**src/rtl/ppm_pkg.sv**
```systemverilog
// ppm_pkg: shared types and default constants for the PPM frame decoder
package ppm_pkg;
  localparam int CODE_W = 16;
  localparam int NCH_DEF = 8;
  localparam logic [CODE_W-1:0] SYNC_MIN_DEF = 16'd5000;
  localparam logic [CODE_W-1:0] MIN_W_DEF = 16'd800;
  localparam logic [CODE_W-1:0] MAX_W_DEF = 16'd2400;
  localparam logic [23:0] TIMEOUT_DEF = 24'd2000000;
  typedef enum logic [1:0] {HUNT, CHAN, WAIT_SYNC} ppm_state_e;
endpackage

```
**src/rtl/ppm_watchdog.sv**
```systemverilog
// ppm_watchdog: idle counter that flags link loss when VALID stops arriving
module ppm_watchdog
  import ppm_pkg::*;
#(
  parameter logic [23:0] TIMEOUT = TIMEOUT_DEF
) (
  input  logic CLK,
  input  logic RST_N,
  input  logic VALID,
  input  logic COMMIT,
  output logic LOST_EVT,
  output logic LOST
);
  logic [23:0] cnt;
  // A strobe in the reaching cycle wins, so the event only fires on an idle cycle
  assign LOST_EVT = !VALID && cnt == TIMEOUT - 24'd1;
  // Count idle cycles up to TIMEOUT; LOST is set on timeout and cleared by a commit
  always_ff @(posedge CLK) begin
    if (!RST_N) begin
      cnt <= '0;
      LOST <= 1'b1;
    end else begin
      cnt <= VALID ? '0 : (cnt >= TIMEOUT ? cnt : cnt + 24'd1);
      LOST <= LOST_EVT ? 1'b1 : (COMMIT ? 1'b0 : LOST);
    end
  end
endmodule

```
**src/rtl/ppm_frame_decoder.sv**
```systemverilog
// ppm_frame_decoder: classifies PPM pulse codes, assembles frames and commits them atomically
module ppm_frame_decoder
  import ppm_pkg::*;
#(
  parameter int NCH = NCH_DEF,
  parameter logic [CODE_W-1:0] SYNC_MIN = SYNC_MIN_DEF,
  parameter logic [CODE_W-1:0] MIN_W = MIN_W_DEF,
  parameter logic [CODE_W-1:0] MAX_W = MAX_W_DEF,
  parameter logic [23:0] TIMEOUT = TIMEOUT_DEF
) (
  input  logic              CLK,
  input  logic              RST_N,
  input  logic [CODE_W-1:0] CODE,
  input  logic              VALID,
  input  logic [3:0]        CH_SEL,
  output logic [CODE_W-1:0] CH_VALUE,
  output logic              FRAME_VALID,
  output logic [7:0]        FRAME_CNT,
  output logic [7:0]        ERR_CNT,
  output logic              LOST
);
  localparam logic [3:0] LAST = 4'(NCH - 1);
  localparam logic [4:0] NCH5 = 5'(NCH);
  ppm_state_e state, state_n;
  logic [3:0] idx, idx_n;
  logic [CODE_W-1:0] shadow [16];
  logic [CODE_W-1:0] committed [16];
  logic is_sync, is_chan, wr, clr, commit, err, lost_evt;
  assign is_sync = VALID && CODE >= SYNC_MIN;
  assign is_chan = VALID && CODE >= MIN_W && CODE <= MAX_W;
  ppm_watchdog #(.TIMEOUT(TIMEOUT)) u_wd (
    .CLK(CLK), .RST_N(RST_N), .VALID(VALID), .COMMIT(commit),
    .LOST_EVT(lost_evt), .LOST(LOST)
  );
  // Next-state and datapath controls; any non-SYNC, non-CHAN strobe is BAD
  always_comb begin
    state_n = state;
    idx_n = idx;
    wr = 1'b0;
    clr = 1'b0;
    commit = 1'b0;
    err = 1'b0;
    case (state)
      HUNT: if (is_sync) begin
        state_n = CHAN;
        idx_n = '0;
      end
      CHAN: if (is_chan) begin
        wr = 1'b1;
        idx_n = idx == LAST ? '0 : idx + 4'd1;
        state_n = idx == LAST ? WAIT_SYNC : CHAN;
      end else if (is_sync) begin
        err = 1'b1;
        clr = 1'b1;
        idx_n = '0;
      end else if (VALID) begin
        err = 1'b1;
        state_n = HUNT;
        idx_n = '0;
      end
      WAIT_SYNC: if (is_sync) begin
        commit = 1'b1;
        state_n = CHAN;
        idx_n = '0;
      end else if (VALID) begin
        err = 1'b1;
        state_n = HUNT;
      end
      default: state_n = HUNT;
    endcase
    if (lost_evt) begin
      state_n = HUNT;
      idx_n = '0;
    end
  end
  // State register
  always_ff @(posedge CLK) begin
    if (!RST_N) begin
      state <= HUNT;
      idx <= '0;
    end else begin
      state <= state_n;
      idx <= idx_n;
    end
  end
  // Shadow capture, atomic commit, readout and frame/error counters
  always_ff @(posedge CLK) begin
    if (!RST_N) begin
      shadow <= '{default: '0};
      committed <= '{default: '0};
      CH_VALUE <= '0;
      FRAME_VALID <= 1'b0;
      FRAME_CNT <= '0;
      ERR_CNT <= '0;
    end else begin
      if (clr) shadow <= '{default: '0};
      else if (wr) shadow[idx] <= CODE;
      if (commit) committed <= shadow;
      CH_VALUE <= {1'b0, CH_SEL} < NCH5 ? committed[CH_SEL] : '0;
      FRAME_VALID <= commit;
      FRAME_CNT <= commit ? FRAME_CNT + 8'd1 : FRAME_CNT;
      ERR_CNT <= err && ERR_CNT != 8'hFF ? ERR_CNT + 8'd1 : ERR_CNT;
    end
  end
endmodule
```
**config.mk**
```make
export PLATFORM = asap7
export DESIGN_NAME = ppm_frame_decoder
export DESIGN_NICKNAME = d
export VERILOG_FILES = /design/src/rtl/ppm_pkg.sv /design/src/rtl/ppm_watchdog.sv /design/src/rtl/ppm_frame_decoder.sv
export SDC_FILE = /design/constraint.sdc
export NUM_CORES = 1
export LEC_CHECK = 0
export ABC_CLOCK_PERIOD_IN_PS = 340
export BUFFER_PORTS_ARGS = -buffer_cell BUFx2_ASAP7_75t_R
export CORE_UTILIZATION = 45
export CORNER = TC
export DETAILED_ROUTE_END_ITERATION = 16
export PLACE_DENSITY = 0.76
export SLEW_MARGIN = 15
export SYNTH_ARGS = -nofsm -noshare
export SYNTH_HDL_FRONTEND = slang
export SYNTH_SLANG_ARGS = --single-unit
export TNS_END_PERCENT = 1
```
**constraint.sdc**
```tcl
# times in ps, capacitances in fF
create_clock -name CLK -period 340 [get_ports CLK]
set_input_delay 34 -clock CLK [delete_from_list [all_inputs] [get_ports CLK]]
set_output_delay 34 -clock CLK [all_outputs]
set_load 0.5 [all_outputs]
```
==> results.ini, run 1 <==
[power]
leakagePower_nw=211
pwr_density_cell_nw_per_um2=9670
ir_drop_mv=4.18
power_mw=2.09

[sta]
hold_slack_ps=2.77
finalHoldViolCount=0
rsz0062_at_grt=no
setup_viol=0
slew_viol_final=0
fin_skew_ps=8.22
slew_headroom_pct=65.2
worst_pin_slew_ps=112
period_needed_ps=335
max_freq_mhz=2980
fin_crit_sh_pct=98.5

[clock_tree]
cts_buffer_depth=3
cts_repair_resize_count=0
clockRootBuffer=BUFx8
htree_num_levels=1
cts_tree=built
clk_pin_slew_ps=16
clk_latency_ps=88
numClockSinks=320
cts_made_buffers=18

[logic_synthesis]
synth_comb_area_leader=simple AND/OR/NAND/NOR gates
ys.warnings.count=1
synthArstFlopShare_pct=0
synthSimpleGateAreaFrac_pct=24.1
synthFlopType=DFFHQNx1
synth-adder-area-share_pct=0
synthCells=1532
syn_area_um2=205
ys_types=37
syn_area_per_cell_um2=0.134
synth_seq_area_share_pct=45.6
ys_ff_latch=320
synth_compound_area_share_pct=19.8
syn_nets=1555
synth_xor_area_share_pct=0.549

[floorplan]
die_area_um2=544
core_um2=448
die-width_um=23.3
rows=78
die_h_um=23.3
initial_core_util_pct=45.6
num_io_pins=57

[setup_path]
crit_cells=6
crit_path_cell_trace=OR5x1 > OR5x1 > OR4x1 > OR4x1 > XOR2x2 > AND2x4
crit_buf_inv=0
critical_path_peak_fanout=6
r2r_slack_ps=5
startpoint=u_wd.cnt[0]
reg2reg_to=u_wd.cnt[19]
worstSetupStartpointType=register
r2r_start=u_wd.cnt[0]
path_class=register to register
cpPeakStageDelay_ps=65
rr_worst_depth=6
required_ps=417
crit_path_end_kind=register
crit_family=simple AND/OR/NAND/NOR gates
crit_arrival_ps=412
slowest_stage=OR5x1

[job]
drv_cap=0

[grt]
grt_max_degree=67
grt_pass1_vias=11800
overflow=0
grt_first_pass_wirelength_mm=5.87
grtUsageTotal_pct=8.19

[final_layout]
drive_above_1_share_pct=33.0
antenna-diode-count=0
layout_commonest_cell=DFFHQNx1
final_cell_mix=DFFHQNx1 (320), NAND2x1 (315), OA211x2 (293)
nets=1544
area_delta_synth_final_pct=5.47

[placed_design]
hpwl_mm=2.31
gp_congestion=0.541
portBuffers=56

[drt]
drt_wl_total_mm=3.69
vias=13000
dr.pass1.iters=4
route.detailed.drc=0
drt_first_iter_violations=468
wl_per_cell_um=2.18
viasPerCell=7.70
antenna_left=0

[hold_path]
holdCritPathClass=input port to register
hold_depth=3
hold_start=VALID
hold_end=FRAME_VALID

[outcome]
status=finished, final reports clean

## per-layer routing
metal | vias up | wire length (um) | track usage (%)
M7 | - | 0 | 0
M6 | 0 | 0 | 0
M5 | 2 | 81 | 1.36
M4 | 57 | 326 | 1.43
M3 | 607 | 1800 | 16.9
M2 | 7212 | 1480 | 20.1
M1 | 5116 | - | -
## Yosys cell counts, drive strengths merged, types with 4 or more instances
cell type / n / area share [%]
AND4: 4 / 0.20
AOI21: 10 / 0.57
OA21: 7 / 0.35
INV: 174 / 3.7
XOR2: 4 / 0.31
OR3: 55 / 2.4
DFFHQN: 320 / 46
OA211: 293 / 17
BUF: 148 / 6.2
AND2: 17 / 0.76
OR2: 11 / 0.47
AO21: 15 / 0.64
NOR2: 37 / 1.9
AND3: 47 / 2.0
OAI21: 12 / 0.68
OR4: 22 / 1.1
OR5: 13 / 0.74
NAND2: 323 / 14
## layout make-up
| class | count | area, um2 |
|---|---|---|
| clock buffers | 27 | 7.41 |
| clock inverters | 4 | 0.612 |
| fillers | 2062 | 232 |
| inverters | 174 | 7.63 |
| multi-input cells | 890 | 90.9 |
| flip-flops and latches | 320 | 93.3 |
| well taps | 156 | 4.55 |
| repair buffers | 117 | 11.3 |
## power breakdown
| part | internal [mW] | switching (mW) | total, mW |
|---|---|---|---|
| clock | 0.467 | 0.390 | 0.857 |
| combinational | 0.0410 | 0.0674 | 0.108 |
| sequential | 1.12 | 0.00221 | 1.12 |
## registers in the layout (all words and copies together), names as in the netlist
| name | flops |
|---|---|
| state | 2 |
| CH_VALUE | 16 |
| ERR_CNT | 8 |
| shadow | 128 |
| FRAME_VALID | 1 |
| FRAME_CNT | 8 |
| idx | 4 |
| u_wd.cnt | 24 |
| committed | 128 |
| u_wd.LOST | 1 |
## repair_timing
item,in CTS,in global routing
pin swaps,1,2
hold buffers,5,0
setup endpoints to repair,1,1
setup buffers,0,1
endpoints found under the hold margin,33,0
## worst reg2reg max path: cells and delay by family, from the launching register on
| kind | cells | stage delay (ps) |
|---|---|---|
| and+or+nand+nor | 5 | 232 |
| DFF | 1 | 56 |
| xor gates and xnor gates | 1 | 37 |
## worst max path at each step
stage                         endpoint  slack, ps
after floorplan           u_wd.cnt[19]          2
after global placement    u_wd.cnt[19]         -6
after detailed placement  u_wd.cnt[19]         -6
after CTS                 u_wd.cnt[19]        0.6
after global routing      u_wd.cnt[19]        0.8
final                     u_wd.cnt[19]          5
## metrics by stage
| step | setup TNS [ps] | instances | setup WS, ps | instance area, um2 | util [%] |
|---|---|---|---|---|---|
| after floorplan | 0 | 1532 | 2.29 | 205 | - |
| after global placement | -5.54 | 1651 | -5.54 | 207 | 46.3 |
| after detailed placement | -5.86 | 1651 | -5.86 | 207 | 46.3 |
| after CTS | 0 | 1687 | 0.620 | 216 | 48.1 |
| after global routing | 0 | 1688 | 0.780 | 216 | 48.1 |
| final | 0 | 1688 | 4.96 | 216 | 48.1 |
## cell families (layout without fill, tap and decap cells)
family | Yosys count | in the layout
and+or+nand+nor | 535 | 535
buffers and inverters | 322 | 322
DFF | 320 | 320
AOI/OAI and AO/OA | 348 | 348
xor gates and xnor gates | 7 | 7
No activity file was read; power rests on OpenSTA's default activity.
==> run 2, diff against run 1 <==
- ABC_AREA: not set -> 1
- CAP_MARGIN: not set -> 25
- PLACE_DENSITY: 0.76 -> 0.75
- REMOVE_ABC_BUFFERS: not set -> 1
==> results.ini, run 2 <==
[outcome]
status=finished, final reports clean

[final_layout]
final_util_pct=47.5
layout_commonest_cell=AO21x1
reg_top3=committed x128, shadow x128, u_wd.cnt x24
antenna-diode-count=0
area_delta_synth_final_pct=4.63
drive_above_1_share_pct=15.6
nets=1677
final_cell_mix=AO21x1 (339), DFFHQNx1 (320), AOI21x1 (257)
final_cells=1830

[hold_path]
hold_depth=4
holdCritPathClass=input port to register
hold_end=state[0]
hold_start=VALID

[clock_tree]
clk_pin_slew_ps=20
cts_made_buffers=18
htree_num_levels=1
postCtsSetupRepairBufs=0
cts_buffer_depth=3
clk_latency_ps=89
cts_repair_resize_count=0
numClockSinks=320
clockRootBuffer=BUFx8
cts_tree=built

[sta]
finalHoldViolCount=0
fin_crit_sh_pct=95.1
setup_ws_ps=16.5
worst_pin_slew_ps=163
fin_skew_ps=8.92
slew_headroom_pct=48.9
period_needed_ps=323
max_freq_mhz=3090
hold_slack_ps=1.84
slew_viol_final=0
setup_viol=0
rsz0062_at_grt=no

[floorplan]
num_io_pins=57
initial_core_util_pct=45.4
die_area_um2=590
die_h_um=24.3
rows=82
core_um2=493
die-width_um=24.3

[logic_synthesis]
ys.warnings.count=1
syn_area_um2=224
yosysTopAreaCell=DFFHQNx1
synth_common_cells=AO21x1 (340), DFFHQNx1 (320), AOI21x1 (257)
synthArstFlopShare_pct=0
yosysTopAreaCellShare_pct=41.7
ys_types=31
ys_ff_latch=320
synthFlopType=DFFHQNx1
syn_area_per_cell_um2=0.134
synth_area_leaders=DFFHQNx1 (42%), AOI21x1 (13%), AO21x1 (13%)
synth.most_common_cell=AO21x1
synth_seq_area_share_pct=41.7
synthCells=1668

[grt]
grt_first_pass_wirelength_mm=6.74
overflow=0
grt_max_degree=65
grtUsageTotal_pct=8.73
grt_pass1_vias=13000

[power]
ir_drop_mv=3.95
leakagePower_nw=208
pwr_density_cell_nw_per_um2=9090
power_mw=2.13

[setup_path]
r2r_slack_ps=17
crit_arrival_ps=392
startpoint=state[1]
critical_path_peak_fanout=18
r2r_start=state[1]
reg2reg_to=shadow[156]
required_ps=409
rr_worst_depth=8
crit_path_end_kind=register
path_class=register to register
worstSetupStartpointType=register

[drt]
antenna_left=0
wl_per_cell_um=2.33
route.detailed.drc=0
drt_first_iter_violations=215
vias=13800
dr.pass1.iters=4
drt_wl_total_mm=4.26
viasPerCell=7.52

[job]
drv_cap=0

[placed_design]
portBuffers=56
hpwl_mm=2.84
pre_cts_slack_ps=10.7
gp_congestion=0.565
dpl.cell_count=1792

-- run 2: changes by cell type in the layout (fill, tap and decap cells not counted), sizes merged, moves of 14 or more --
cell / delta
OA211: -293
AND3: -25
OAI21: +38
NAND3: +49
OR4: -21
OA21: +40
NOR2: +32
NAND2: -186
INV: -44
NOR3: +30
AOI21: +247
OR3: -49
BUF: +14
AO21: +325
-- run 2: through the flow --
step	instance area (um2)	setup TNS, ps
6_report	234	0
5_1_grt	234	0
3_3_place_gp	226	0
3_5_place_dp	226	0
2_1_floorplan	209	-205495
4_1_cts	234	0
-- run 2: kinds of logic (layout without fill, tap and decap cells) --
| kind of cell | after synthesis | count (layout) | synth area share, % |
|---|---|---|---|
| AND/OR/NAND/NOR | 344 | 344 | 16.6 |
| buffers and inverters | 294 | 292 | 9.05 |
| AO/OA/AOI/OAI | 698 | 698 | 31.8 |
| XOR/XNOR | 12 | 12 | 0.861 |
| flip-flops | 320 | 320 | 41.7 |
-- run 2: area by class of cell --
type / instances / area [um2]
multi-input cells: 1054 / 110
inverters: 128 / 5.73
fillers: 2286 / 259
flip-flops and latches: 320 / 93.3
repair buffers: 132 / 12.2
clock inverters: 6 / 0.802
clock buffers: 26 / 7.10
well taps: 164 / 4.78
-- run 2: layer usage --
layer  track usage, %  vias up  routed length, um
M4               2.11       52                413
M5               1.04        0                 64
M6                  0        0                  0
M2               20.7     7549               1650
M3               18.4      648               2130
M1                  -     5514                  -
M7                  0        -                  0
-- run 2: report_power, final --
part           leakage (nW)  switching, mW  internal [mW]
Combinational           126         0.0985         0.0598
Clock                  11.8          0.397          0.450
Sequential             70.0        0.00204           1.12
-- run 2: worst max path at each step --
stage / end / cells past startpoint / slack (ps)
final: shadow[156] / 8 / 17
after global routing: shadow[174] / 8 / 4
after detailed placement: committed[242] / 10 / 11
after global placement: committed[226] / 10 / 17
after CTS: shadow[159] / 8 / 25
after floorplan: shadow[156] / 3 / -852
-- run 2: worst max-delay path: stages, from the launching register on --
cell      delay (ps)
DFFHQNx1          64
INVx1             24
NOR2x1            33
INVx1             34
NOR2x2            20
NAND3x1           23
BUFx6f            32
NOR2x1            41
NOR3x1            19
-- run 2: what timing repair did --
action | CTS | global route
endpoints found under the setup margin | 0 | 0
hold buffers | 6 | 0
hold endpoints to repair | 42 | 0
==> run 3, diff against run 2 <==
- ABC_CLOCK_PERIOD_IN_PS: 340 -> 360
- MAX_ROUTING_LAYER: not set -> M5
- PLACE_DENSITY: 0.75 -> 0.73
- clock period: 340 -> 360 ps (I/O delays scaled with it)
==> results.ini, run 3 (synthesized netlist as in run 2, its figures left out) <==
[power]
power_mw=2.01
ir_drop_mv=4.16
pwr_density_cell_nw_per_um2=8590
leakagePower_nw=207

[final_layout]
reg_top3=committed x128, shadow x128, u_wd.cnt x24
area_delta_synth_final_pct=4.42
nets=1669
drive_above_1_share_pct=15.2
final_cell_mix=AO21x1 (339), DFFHQNx1 (320), AOI21x1 (257)
antenna-diode-count=0
layout_commonest_cell=AO21x1

[setup_path]
r2r_slack_ps=40
path_class=register to register
crit_arrival_ps=397
crit_path_cell_trace=NOR2x1 > AND3x1 > AND2x2 > NAND2x1 > OAI21x1 > BUFx3 > NOR2x1 > AO21x1 > NOR2x1
slowest_stage=DFFHQNx1
crit_buf_inv=1
worstSetupStartpointType=register
required_ps=437
cp_common_cell=NOR2x1
cpPeakStageDelay_ps=70
critical_path_peak_fanout=17
crit_path_end_kind=register
crit_family=simple AND/OR/NAND/NOR gates

[grt]
overflow=0
grt_max_degree=65
grt_first_pass_wirelength_mm=6.70
grt_pass1_vias=12900
grtUsageTotal_pct=11.3

[sta]
max_freq_mhz=3130
setup_tns_ps=0
finalHoldViolCount=0
fin_skew_ps=10.0
slew_viol_final=0
slew_headroom_pct=52.6
worst_pin_slew_ps=152
setup_viol=0
setup_ws_ps=40.1
period_needed_ps=320
fin_crit_sh_pct=88.9
rsz0062_at_grt=no

[drt]
antenna_left=0
viasPerCell=7.56
drt_first_iter_violations=289
route.detailed.drc=0
vias=13800
wl_per_cell_um=2.34
dr.pass1.iters=4
drt_wl_total_mm=4.26

[placed_design]
hpwl_mm=2.80
gp_congestion=0.594
portBuffers=56
pre_cts_slack_ps=22.3

[outcome]
status=finished, final reports clean

[clock_tree]
cts_tree=built
cts_buffer_depth=3
clk_pin_slew_ps=18
cts_made_buffers=19
htree_num_levels=1
postCtsSetupRepairBufs=0
clk_latency_ps=88
clockRootBuffer=BUFx8
numClockSinks=320

[floorplan]
die-width_um=24.3
num_io_pins=57
initial_core_util_pct=45.4
rows=82
die_h_um=24.3
core_um2=493
die_area_um2=590

[hold_path]
holdCritPathClass=input port to register

[job]
drv_cap=0

## run 3: layout make-up
type                            count  area [um2]
Tap cell                          164        4.78
Clock buffer                       26        7.01
Fill cell                        2298         259
Inverter                          128        5.73
Clock inverter                      7       0.846
Multi-Input combinational cell   1054         110
Sequential cell                   320        93.3
Timing Repair Buffer              123        11.7
## run 3: tightest hold or removal path, delay by kind of cell
kind | cells | cell delay [ps]
AO/OA/AOI/OAI | 2 | 32
buffers and inverters | 2 | 37
## run 3: where the power goes
| group | switching [mW] | internal [mW] | total [mW] | leakage (nW) |
|---|---|---|---|---|
| clock | 0.377 | 0.419 | 0.796 | 11.6 |
| combinational | 0.0930 | 0.0572 | 0.150 | 125 |
| sequential | 0.00196 | 1.06 | 1.06 | 70.0 |
## run 3: what timing repair did
item | in CTS | in global routing
gates resized for setup | 0 | 0
hold buffers | 5 | 0
hold endpoints to repair | 17 | 0
## run 3: final timing paths
path	start	to	cells after the start
max	u_wd.cnt[15]	u_wd.cnt[7]	9
min	VALID	state[0]	4
max reg2reg	u_wd.cnt[15]	u_wd.cnt[7]	9
min reg2reg	committed[244]	committed[244]	1
## run 3: per-layer routing
layer,vias to the layer above,wire (um),GRT usage [%]
M3,620,2090,18.1
M6,0,0,-
M2,7610,1740,21.3
M4,50,354,1.47
M7,-,0,-
M5,0,67,1.20
M1,5497,-,-
## run 3: per-stage QoR
stage                     instances  cell area, um2  hold slack, ps  util, %
final                          1822             233            4.52     47.4
after global routing           1822             233            2.20     47.4
after CTS                      1822             233           0.273     47.4
after detailed placement       1784             225            52.1     45.7
after global placement         1784             225            51.7     45.7
after floorplan                1502             209            36.5        -
